<file path="src/rtl/result_bcd_conv.sv">
`default_nettype none
// ============================================================================
// Module   : result_bcd_conv
// Purpose  : Sequential double-dabble converter from ALU result to packed BCD,
//            held for the display stage under a valid/ready handshake.
// Revision : 1.0 - initial release
// ============================================================================
module result_bcd_conv #(
   parameter int W  = 16,
   parameter int ND = 5
) (
   input  logic            clk,
   input  logic            rst,
   input  logic            in_valid,
   output logic            in_ready,
   input  logic [W-1:0]    in_value,
   input  logic            in_signed,
   input  logic            in_err,
   output logic            out_valid,
   input  logic            out_ready,
   output logic [4*ND-1:0] out_bcd,
   output logic            out_neg,
   output logic            out_err
);

   localparam int c_cnt_w = $clog2(W + 1);

   typedef enum logic [1:0] {
      S_IDLE = 2'd0,
      S_CONV = 2'd1,
      S_HOLD = 2'd2
   } state_t;

   state_t               r_state;
   logic [W-1:0]         r_mag;
   logic [4*ND-1:0]      r_bcd_work;
   logic [c_cnt_w-1:0]   r_cnt;
   logic                 r_neg;
   logic                 r_err;

   logic [4*ND-1:0]      w_adj;
   logic [4*ND-1:0]      w_bcd_shift;
   logic [W-1:0]         w_mag_shift;
   logic [W-1:0]         w_mag_in;
   logic                 w_neg_in;

   generate
      for (genvar g = 0; g < ND; g++) begin : g_digit
         assign w_adj[4*g +: 4] = (r_bcd_work[4*g +: 4] >= 4'd5) ?
                                  r_bcd_work[4*g +: 4] + 4'd3 :
                                  r_bcd_work[4*g +: 4];
      end
   endgenerate

   assign {w_bcd_shift, w_mag_shift} = {w_adj[4*ND-2:0], r_mag, 1'b0};

   assign w_neg_in = in_signed & in_value[W-1];
   assign w_mag_in = w_neg_in ? ((~in_value) + W'(1)) : in_value;

   assign in_ready  = (r_state == S_IDLE);
   assign out_valid = (r_state == S_HOLD);

   always_ff @(posedge clk or posedge rst) begin
      if (rst) begin
         r_state    <= S_IDLE;
         r_mag      <= '0;
         r_bcd_work <= '0;
         r_cnt      <= '0;
         r_neg      <= 1'b0;
         r_err      <= 1'b0;
         out_bcd    <= '0;
         out_neg    <= 1'b0;
         out_err    <= 1'b0;
      end else begin
         case (r_state)
            S_IDLE: begin
               if (in_valid) begin
                  r_mag      <= w_mag_in;
                  r_neg      <= w_neg_in;
                  r_err      <= in_err;
                  r_bcd_work <= '0;
                  r_cnt      <= c_cnt_w'(W);
                  r_state    <= S_CONV;
               end
            end
            S_CONV: begin
               // An error result spends one cycle here without iterating.
               if (r_err) begin
                  out_bcd <= '0;
                  out_neg <= 1'b0;
                  out_err <= 1'b1;
                  r_state <= S_HOLD;
               end else begin
                  r_bcd_work <= w_bcd_shift;
                  r_mag      <= w_mag_shift;
                  r_cnt      <= r_cnt - c_cnt_w'(1);
                  if (r_cnt == c_cnt_w'(1)) begin
                     out_bcd <= w_bcd_shift;
                     out_neg <= r_neg;
                     out_err <= 1'b0;
                     r_state <= S_HOLD;
                  end
               end
            end
            S_HOLD: begin
               if (out_ready) begin
                  r_state <= S_IDLE;
               end
            end
            default: begin
               r_state <= S_IDLE;
            end
         endcase
      end
   end

endmodule
`default_nettype wire

</file>
<file path="config.mk">
export PLATFORM = ihp-sg13g2
export DESIGN_NAME = result_bcd_conv
export DESIGN_NICKNAME = d
export VERILOG_FILES = /design/src/rtl/result_bcd_conv.sv
export SDC_FILE = /design/constraint.sdc
export NUM_CORES = 1
export LEC_CHECK = 0
export BUFFER_PORTS_ARGS = -buffer_cell sg13g2_buf_2
export CAP_MARGIN = 5
export CORE_ASPECT_RATIO = 2
export CORE_MARGIN = 25
export CORE_UTILIZATION = 40
export DETAILED_ROUTE_END_ITERATION = 10
export GPL_ROUTABILITY_DRIVEN = 0
export PLACE_DENSITY = 0.66
export SYNTH_ARGS = -nofsm -noshare
export SYNTH_HDL_FRONTEND = slang
export SYNTH_SLANG_ARGS = --single-unit
</file>
<file path="constraint.sdc">
create_clock -name clk -period 1.9 [get_ports clk]
set_clock_uncertainty 0.15 [all_clocks]
set_input_delay 0.095 -clock clk [delete_from_list [all_inputs] [get_ports clk]]
set_output_delay 0.095 -clock clk [all_outputs]
set_load 0.01 [all_outputs]
</file>
==> results.py, run 1 <==
metrics = {
    "clocking": {
        "ctsResizeCount": 0,
        "insertion_delay_ns": 0.29,
        "cts_buffers": 17,
        "cts_tree": "done",
        "clock-sinks": 67,
        "cts_root_buf": "buf_8",
        "clkTransAtPathRegs_ns": 0.03,
        "h-tree-depth": 4,
        "clk_path_buf_depth": 2,
    },
    "route": {
        "dr.pass1.iters": 4,
        "num_vias": 3404,
        "dr_wl_metal3_mm": 5.16,
        "drt-total-wl_mm": 14.4,
        "viasPerCell": 6.42,
        "first_iter_violations": 267,
        "drc": 0,
        "drt-wirelength-per-cell_um": 27.1,
        "route.metal4.wl_mm": 1.07,
        "detail-route-antenna-nets": 0,
        "wl_metal2_mm": 8.13,
    },
    "layout": {
        "filler_cell_count": 907,
        "diodes": 0,
        "drive_above_1_share": 0.151,
        "utilization": 0.522,
        "fin_nets": 541,
        "final_cell_mix": "o21ai_1, dfrbpq_1, buf_2, inv_1, nand2_1",
        "multi_input_area_sq_mm": 0.00295,
        "syn2layout_area_growth_pct": 26.2,
        "layout.cells.most_common": "o21ai_1",
        "ff_latch_area_sq_mm": 0.00328,
    },
    "logic_synthesis": {
        "ys_types": 36,
        "synth.yosys.seq_area_share": 0.495,
        "synth.avg_cell_area_sq_um": 16.2,
        "synth_area_sq_mm": 0.00663,
        "synth_seq_cells": 67,
        "synthCells": 409,
        "yosysWarnings": 1,
        "synth_nets": 431,
    },
    "floorplan": {
        "die-height_um": 232,
        "start_util": 0.413,
        "num_io_pins": 46,
        "rows": 47,
        "die_w_um": 141,
        "fp.coreArea_sq_mm": 0.0160,
        "die-area_sq_mm": 0.0327,
        "tap_cells": 0,
    },
    "outcome": {
        "outcome": "finished with violations",
        "violations": "max-fanout violations",
    },
    "grt": {
        "grt_usage": 0.0617,
        "antenna_found_initial": 0,
        "grt_pass1_vias": 3275,
        "grt_pass1_wl_mm": 22.4,
        "grt_max_degree": 17,
        "gr-total-overflow": 0,
    },
    "setup_path": {
        "r2r-start": "r_state[1]",
        "cp-start-kind": "input port",
        "path_class": "input port to register",
        "cpLargestDelayFamily": "buffers and inverters",
        "crit_fanout": 6,
        "worstPathRequired_ns": 1.90,
        "r2r_cells": 7,
        "cp_slowest_cell": "dlygate4sd3_1",
        "worstPathBufferInverterCount": 3,
        "cp_slowest_stage_delay_ns": 0.40,
        "crit_chain": "dlygate4sd3_1 > buf_2 > nor4_2 > and3_1 > nand3b_1 > dlygate4sd3_1 > a221oi_1",
        "worstPathArrival_ns": 1.73,
        "worst_path_most_repeated_cell": "dlygate4sd3_1",
        "r2r_end": "r_bcd_work[7]",
        "r2r_slack_ns": 0.36,
        "endpoint_kind": "register",
    },
    "sta": {
        "fmax_ghz": 0.576,
        "drv_fanout": 1,
        "rsz0062_at_grt": "false",
        "hold_viol": 0,
        "slew_headroom": 0.887,
        "setup_viol": 0,
        "min_period_ns": 1.74,
        "setup_tns_ns": 0,
        "worst_slew_pin_slew_ns": 0.284,
        "fin_crit_sh": 0.914,
        "final_max_slew_viol_count": 0,
    },
    "min_path": {
        "hp-class": "input port to async pin",
    },
    "pwr": {
        "p_per_area_mw_per_mm2": 730,
        "p_leak_nw": 535,
        "vdd.ir_drop.worst_mv": 7.32,
    },
    "place": {
        "dp_hpwl_mm": 11.2,
        "port-buffer-count": 45,
    },
    "run": {
        "cap_viol_max_count": 0,
    },
}
-- per-stage QoR --
| step | instance area, sq um | setup slack [ns] | power, W | cells | hold WS [ns] |
|---|---|---|---|---|---|
| 3_5_place_dp | 7090 | 0.396 | 0.00428 | 471 | 0.110 |
| 6_report | 8370 | 0.164 | 0.00611 | 530 | 0.0571 |
| 3_3_place_gp | 7090 | 0.461 | 0.00424 | 471 | 0.112 |
| 4_1_cts | 8340 | 0.155 | 0.00614 | 527 | 0.0536 |
| 5_1_grt | 8370 | 0.102 | 0.00641 | 530 | 0.0652 |
| 2_1_floorplan | 6630 | 0.276 | 0.00383 | 409 | 0.0406 |
-- per-layer routing --
| layer | up-vias | GRT usage | part of all wire |
|---|---|---|---|
| Metal1 | 1740 | - | - |
| Metal2 | 1538 | 0.180 | 0.57 |
| Metal3 | 126 | 0.0764 | 0.36 |
| Metal4 | 0 | 0.00237 | 0.074 |
| Metal5 | - | 0 | 0 |
-- synthesized netlist by cell type, drive strengths merged --
master | count | area, sq um
o21ai | 80 | 726
dfrbpq | 67 | 3280
nand2 | 42 | 308
inv | 29 | 160
nor2 | 22 | 167
buf | 20 | 236
a21o | 17 | 216
nor4 | 16 | 196
a21oi | 14 | 138
a22oi | 13 | 141
nand4 | 11 | 120
nand3 | 10 | 90.7
nand2b | 9 | 81.6
mux2 | 8 | 145
xnor2 | 8 | 116
and2 | 7 | 63.5
nor2b | 7 | 70.8
nor3 | 7 | 70.8
a221oi | 6 | 87.1
or4 | 4 | 59.9
xor2 | 4 | 58.1
and3 | 3 | 38.1
nand3b | 2 | 25.4
or2 | 2 | 18.1
or3 | 1 | 12.7
-- layout make-up --
type,count,share of cell area
Clock buffer,17,0.0896
Multi-Input combinational cell,293,0.353
Inverter,29,0.0191
Sequential cell,67,0.392
Clock inverter,13,0.00846
Timing Repair Buffer,111,0.138
-- kinds of logic after synthesis --
kind of cell,after synthesis,share of synthesized area
simple gates,143,0.200
mux,8,0.0219
flops,67,0.495
xor+xnor,12,0.0263
compound gates,130,0.197
buf+inv,49,0.0597
-- what timing repair did --
| item | CTS | global route |
|---|---|---|
| endpoints found under the setup margin | 0 | 1 |
| setup buffers | 0 | 3 |
| hold endpoints to repair | 21 | 0 |
| hold buffers | 26 | 0 |
-- worst register-to-register path: stages, from the launching register on --
cell	delay (ns)
dfrbpq_1	0.21
buf_1	0.19
nor2b_2	0.12
a22oi_1	0.19
buf_1	0.20
buf_1	0.19
o21ai_1	0.10
o21ai_1	0.05
-- report_power, final --
group	internal, W	switching (W)
registers	0.00252	0.000226
logic	0.000628	0.000948
clock network	0.00128	0.000505
total	0.00443	0.00168
-- how the worst max path moves through the flow --
stage	startpoint	cells after the start	to	slack (ns)
floorplan	rst	1	out_bcd[0]	0.28
global placement	r_state[1]	7	r_bcd_work[7]	0.46
detailed placement	r_state[1]	7	r_bcd_work[7]	0.40
CTS	in_value[1]	7	r_mag[12]	0.15
global route	in_value[1]	7	r_mag[15]	0.10
finish	in_value[1]	7	r_mag[15]	0.16
-- flip-flops by register name (all words and copies together), names as in the netlist --
signal      flops
out_bcd        20
out_err         1
out_neg         1
r_bcd_work     20
r_cnt           5
r_err           1
r_mag          16
r_neg           1
r_state         2
(Power assumes the default switching activity.)
==> run 2, diff against run 1 <==
--- a/config.mk
+++ b/config.mk
@@ -12,7 +12,7 @@
 export CORE_UTILIZATION = 40
 export DETAILED_ROUTE_END_ITERATION = 10
 export GPL_ROUTABILITY_DRIVEN = 0
-export PLACE_DENSITY = 0.66
+export SLEW_MARGIN = 20
 export SYNTH_ARGS = -nofsm -noshare
 export SYNTH_HDL_FRONTEND = slang
 export SYNTH_SLANG_ARGS = --single-unit
==> run 2 against run 1 <==
  * The flow still finishes with violations (max-fanout violations)
  * Core utilization grew 0.11 points
  * Power grew 0.43%
  * Clock power is essentially flat
  * Final cell count grew 0.38%
  * Via count is essentially flat
  * First-iteration DRC count shrank 21%
  * Combinational power is essentially flat
  * Non-clock buffer count grew 2
  * Global-route usage grew 0.065 points
  * Sequential cell count is the same
  * Clock-buffer cell count is the same
  * Routed wire length grew 0.88%
==> results.py, run 2 (synthesized netlist as in run 1, its figures left out) <==
metrics = {
    "route": {
        "num_vias": 3401,
        "drc": 0,
        "drt-wirelength-per-cell_um": 27.2,
        "viasPerCell": 6.39,
        "first_iter_violations": 211,
        "dr.pass1.iters": 4,
        "drt-total-wl_mm": 14.5,
        "detail-route-antenna-nets": 0,
    },
    "sta": {
        "worst_slew_pin_slew_ns": 0.307,
        "fmax_ghz": 0.573,
        "setup_slack_ns": 0.156,
        "setup_tns_ns": 0,
        "rsz0062_at_grt": "false",
        "hold_viol": 0,
        "setup_viol": 0,
        "drv_fanout": 1,
        "final_max_slew_viol_count": 0,
        "fin_crit_sh": 0.918,
        "slew_headroom": 0.878,
        "min_period_ns": 1.74,
    },
    "layout": {
        "diodes": 0,
        "final_cell_mix": "o21ai_1, dfrbpq_1, buf_2, inv_1, nand2_1",
        "filler_cell_count": 926,
        "utilization": 0.523,
        "syn2layout_area_growth_pct": 26.5,
        "layout.cells.most_common": "o21ai_1",
        "layout.cells.non_filler": 532,
        "drive_above_1_share": 0.154,
        "postLayoutCellArea_sq_mm": 0.00838,
        "fin_nets": 543,
        "top_regs": "out_bcd x20, r_bcd_work x20, r_mag x16",
    },
    "clocking": {
        "clk_path_buf_depth": 2,
        "cts_tree": "done",
        "clkTransAtPathRegs_ns": 0.03,
        "h-tree-depth": 4,
        "insertion_delay_ns": 0.30,
        "clock-sinks": 67,
        "cts_root_buf": "buf_8",
        "cts_buffers": 17,
    },
    "setup_path": {
        "crit_fanout": 6,
        "r2r_end": "r_mag[12]",
        "worstPathRequired_ns": 1.90,
        "endpoint_kind": "register",
        "cp-start-kind": "input port",
        "r2r-start": "r_state[1]",
        "r2r_slack_ns": 0.22,
        "r2r_cells": 6,
        "worstPathArrival_ns": 1.74,
        "path_class": "input port to register",
    },
    "grt": {
        "antenna_found_initial": 0,
        "grt_max_degree": 17,
        "grt_pass1_vias": 3335,
        "gr-total-overflow": 0,
        "grt_usage": 0.0624,
        "grt_pass1_wl_mm": 22.5,
    },
    "floorplan": {
        "rows": 47,
        "tap_cells": 0,
        "die-height_um": 232,
        "num_io_pins": 46,
        "start_util": 0.413,
        "die_w_um": 141,
        "die-area_sq_mm": 0.0327,
        "fp.coreArea_sq_mm": 0.0160,
    },
    "place": {
        "place_area_sq_mm": 0.00711,
        "place_inst": 473,
        "dp_hpwl_mm": 11.1,
        "pre_cts_ws_ns": 0.434,
        "port-buffer-count": 45,
    },
    "min_path": {
        "hp-class": "input port to async pin",
    },
    "pwr": {
        "netSwitchingFraction": 0.276,
        "seqPwrFrac": 0.449,
        "intPower_w": 0.00444,
        "clockPowerShare": 0.292,
        "vdd.ir_drop.worst_mv": 6.84,
        "combPwrFrac": 0.259,
        "p_leak_nw": 533,
        "switching_power_w": 0.00169,
        "p_per_area_mw_per_mm2": 731,
    },
    "run": {
        "cap_viol_max_count": 0,
    },
    "outcome": {
        "violations": "max-fanout violations",
        "outcome": "finished with violations",
    },
}
## run 2: cell count changes in the layout (fill, tap and decap cells not counted)
| cell | delta |
|---|---|
| buf_2 | +2 |
## run 2: power by group through the flow
| stage | Combinational (W) | Clock, W | Sequential, W |
|---|---|---|---|
| after floorplan | 0.00111 | 0 | 0.00272 |
| after global placement | 0.00151 | 0 | 0.00275 |
| after detailed placement | 0.00154 | 0 | 0.00277 |
| after CTS | 0.00160 | 0.00182 | 0.00275 |
| after global routing | 0.00178 | 0.00187 | 0.00280 |
| final | 0.00159 | 0.00179 | 0.00275 |
## run 2: final cells by class
cell class / instances / area, sq um / area share
flip-flops and latches: 67 / 3280 / 0.391
multi-input cells: 293 / 2950 / 0.352
repair buffers: 113 / 1170 / 0.140
clock buffers: 17 / 749 / 0.0894
inverters: 29 / 160 / 0.0190
clock inverters: 13 / 70.8 / 0.00844
## run 2: what timing repair did
item,in CTS,in global routing
gates resized for setup,0,0
hold buffers,26,0
setup endpoints to repair,0,1
setup buffers,0,3
endpoints found under the hold margin,21,0
## run 2: through the flow
stage	power (W)	hold WS, ns
CTS	0.00617	0.0351
global placement	0.00426	0.107
floorplan	0.00383	0.0406
global route	0.00645	0.0380
detailed placement	0.00431	0.109
finish	0.00613	0.0307
## run 2: worst max-delay path: stages
cell and delay [ns]:
dlygate4sd3_1 0.37, buf_2 0.11, nor4_2 0.26, and3_1 0.28
nand3b_1 0.11, dlygate4sd3_1 0.40, a221oi_1 0.12
## run 2: how the worst max path moves through the flow
stage	startpoint	slack (ns)	end
2_1_floorplan	rst	0.28	out_bcd[0]
3_3_place_gp	r_state[1]	0.47	r_mag[7]
3_5_place_dp	r_state[1]	0.43	r_mag[7]
4_1_cts	in_value[1]	0.11	r_mag[12]
5_1_grt	in_value[1]	0.11	r_mag[15]
6_report	in_value[0]	0.16	r_mag[15]
## run 2: layer usage
metal / wire length, um / global-route usage / vias to the layer above
Metal1: - / - / 1746
Metal2: 8410 / 0.179 / 1561
Metal3: 5360 / 0.0806 / 94
Metal4: 714 / 0.00126 / 0
Metal5: 0 / 0 / -
==> run 3, diff against run 2 <==
--- a/config.mk
+++ b/config.mk
@@ -12,6 +12,7 @@
 export CORE_UTILIZATION = 40
 export DETAILED_ROUTE_END_ITERATION = 10
 export GPL_ROUTABILITY_DRIVEN = 0
+export PLACE_DENSITY = 0.64
 export SLEW_MARGIN = 20
 export SYNTH_ARGS = -nofsm -noshare
 export SYNTH_HDL_FRONTEND = slang
==> run 3 against run 2 <==
  * The flow still finishes with violations (max-fanout violations)
  * First-iteration DRC count is 18% higher
  * Sequential share of layout area is 0.16 points higher
  * Fmax is 4.6% higher
  * Clock-buffer cell count stayed put
  * Sequential cell count stayed put
  * Power is 0.53% lower
  * Global-route usage is 0.11 points lower
  * Via count is 1.1% lower
  * Sequential power hardly changed
  * Hold slack better by 0.10 ns
  * Register-to-register slack better by 0.16 ns
  * Clock power hardly changed
  * Largest cell class unchanged
  * Highest routed layer unchanged
==> results.py, run 3 (synthesized netlist as in run 1, its figures left out) <==
metrics = {
    "route": {
        "dr.pass1.iters": 5,
        "route.metal4.wl_um": 844,
        "wl_metal2_mm": 8.24,
        "drt-wirelength-per-cell_um": 26.9,
        "viasPerCell": 6.35,
        "drt-total-wl_mm": 14.3,
        "drc": 0,
        "first_iter_violations": 249,
        "num_vias": 3365,
        "detail-route-antenna-nets": 0,
        "dr_wl_metal3_mm": 5.17,
    },
    "layout": {
        "final_cell_mix": "o21ai_1, dfrbpq_1, buf_2, inv_1, nand2_1",
        "syn2layout_area_growth_pct": 26.0,
        "filler_cell_count": 932,
        "drive_above_1_share": 0.149,
        "multi_input_area_sq_mm": 0.00295,
        "top_regs": "out_bcd x20, r_bcd_work x20, r_mag x16",
        "fin_nets": 541,
        "diodes": 0,
        "ff_latch_area_sq_mm": 0.00328,
        "layout.cells.most_common": "o21ai_1",
    },
    "clocking": {
        "clock-sinks": 67,
        "cts_tree": "done",
        "h-tree-depth": 4,
        "clkTransAtPathRegs_ns": 0.03,
        "insertion_delay_ns": 0.30,
        "clk_path_buf_depth": 2,
        "cts_root_buf": "buf_8",
        "cts_buffers": 17,
    },
    "setup_path": {
        "r2r_cells": 7,
        "cp_slowest_stage_delay_ns": 0.40,
        "worst_path_most_repeated_cell": "dlygate4sd3_1",
        "crit_chain": "dlygate4sd3_1 > buf_2 > nor4_2 > and3_1 > nand3b_1 > dlygate4sd3_1 > a221oi_1",
        "path_class": "input port to register",
        "r2r_end": "r_mag[7]",
        "endpoint_kind": "register",
        "cp_slowest_cell": "dlygate4sd3_1",
        "r2r-start": "r_state[0]",
        "cp-start-kind": "input port",
        "r2r_slack_ns": 0.38,
        "crit_fanout": 6,
        "worstPathArrival_ns": 1.67,
        "worstPathRequired_ns": 1.91,
    },
    "sta": {
        "min_period_ns": 1.67,
        "fmax_ghz": 0.600,
        "setup_viol": 0,
        "drv_fanout": 1,
        "hold_ws_ns": 0.135,
        "slew_headroom": 0.875,
        "fin_crit_sh": 0.878,
        "setup_tns_ns": 0,
        "rsz0062_at_grt": "false",
        "worst_slew_pin_slew_ns": 0.315,
        "final_max_slew_viol_count": 0,
        "setup_slack_ns": 0.232,
        "hold_viol": 0,
    },
    "floorplan": {
        "die-height_um": 232,
        "tap_cells": 0,
        "rows": 47,
        "die-area_sq_mm": 0.0327,
        "die_w_um": 141,
        "num_io_pins": 46,
        "start_util": 0.413,
        "fp.coreArea_sq_mm": 0.0160,
    },
    "grt": {
        "grt_pass1_wl_mm": 21.9,
        "grt_pass1_vias": 3284,
        "grt_usage": 0.0612,
        "gr-total-overflow": 0,
        "antenna_found_initial": 0,
        "grt_max_degree": 17,
    },
    "place": {
        "dp_hpwl_mm": 11.0,
        "port-buffer-count": 45,
        "pre_cts_ws_ns": 0.374,
    },
    "outcome": {
        "outcome": "finished with violations",
        "violations": "max-fanout violations",
    },
    "pwr": {
        "p_per_area_mw_per_mm2": 730,
        "p_leak_nw": 533,
        "vdd.ir_drop.worst_mv": 6.17,
    },
    "min_path": {
        "whs_endpoint": "r_neg",
        "hp-class": "register to register",
        "min_delay_path_depth": 2,
        "holdCritStartpoint": "r_neg",
    },
    "run": {
        "cap_viol_max_count": 0,
    },
}
run 3: worst max-delay path, delay by kind of cell:
family                 cells  cell delay [ns]
AOI/OAI and AO/OA          1             0.12
buffers and inverters      3             0.86
and+or+nand+nor            3             0.60
run 3: how the worst max path moves through the flow:
stage | depth (start not counted) | slack, ns | start | to
after global routing | 7 | 0.19 | in_value[1] | r_mag[15]
after CTS | 7 | 0.25 | in_value[1] | r_mag[15]
final | 7 | 0.23 | in_value[1] | r_mag[15]
after detailed placement | 7 | 0.37 | r_state[0] | r_mag[5]
after floorplan | 1 | 0.28 | rst | out_bcd[0]
after global placement | 7 | 0.45 | r_state[0] | r_mag[7]
run 3: report_power, final:
part           internal (W)  switching [W]
registers           0.00252       0.000226
logic              0.000621       0.000940
clock network       0.00128       0.000513
total               0.00442        0.00168
run 3: metal layers:
metal | share of wire | GRT usage
Metal5 | 0 | 0
Metal4 | 0.059 | 0.00335
Metal3 | 0.36 | 0.0765
Metal2 | 0.58 | 0.177
run 3: layout make-up:
cell class,count,share of cell area
repair buffers,111,0.136
flip-flops and latches,67,0.393
multi-input cells,293,0.353
inverters,29,0.0191
clock inverters,13,0.00847
clock buffers,17,0.0897
run 3: metrics by stage:
| step | area [sq um] | util | instances | power (W) |
|---|---|---|---|---|
| after floorplan | 6630 | - | 409 | 0.00383 |
| after global placement | 7110 | 0.443 | 474 | 0.00425 |
| after detailed placement | 7110 | 0.443 | 474 | 0.00430 |
| after CTS | 8350 | 0.521 | 530 | 0.00614 |
| after global routing | 8350 | 0.521 | 530 | 0.00641 |
| final | 8350 | 0.521 | 530 | 0.00610 |
run 3: repair_timing:
action | in CTS | in global routing
hold buffers | 26 | 0
gates resized for setup | 0 | 0
endpoints found under the hold margin | 27 | 0
setup endpoints to repair | 0 | 0
setup buffers | 0 | 0
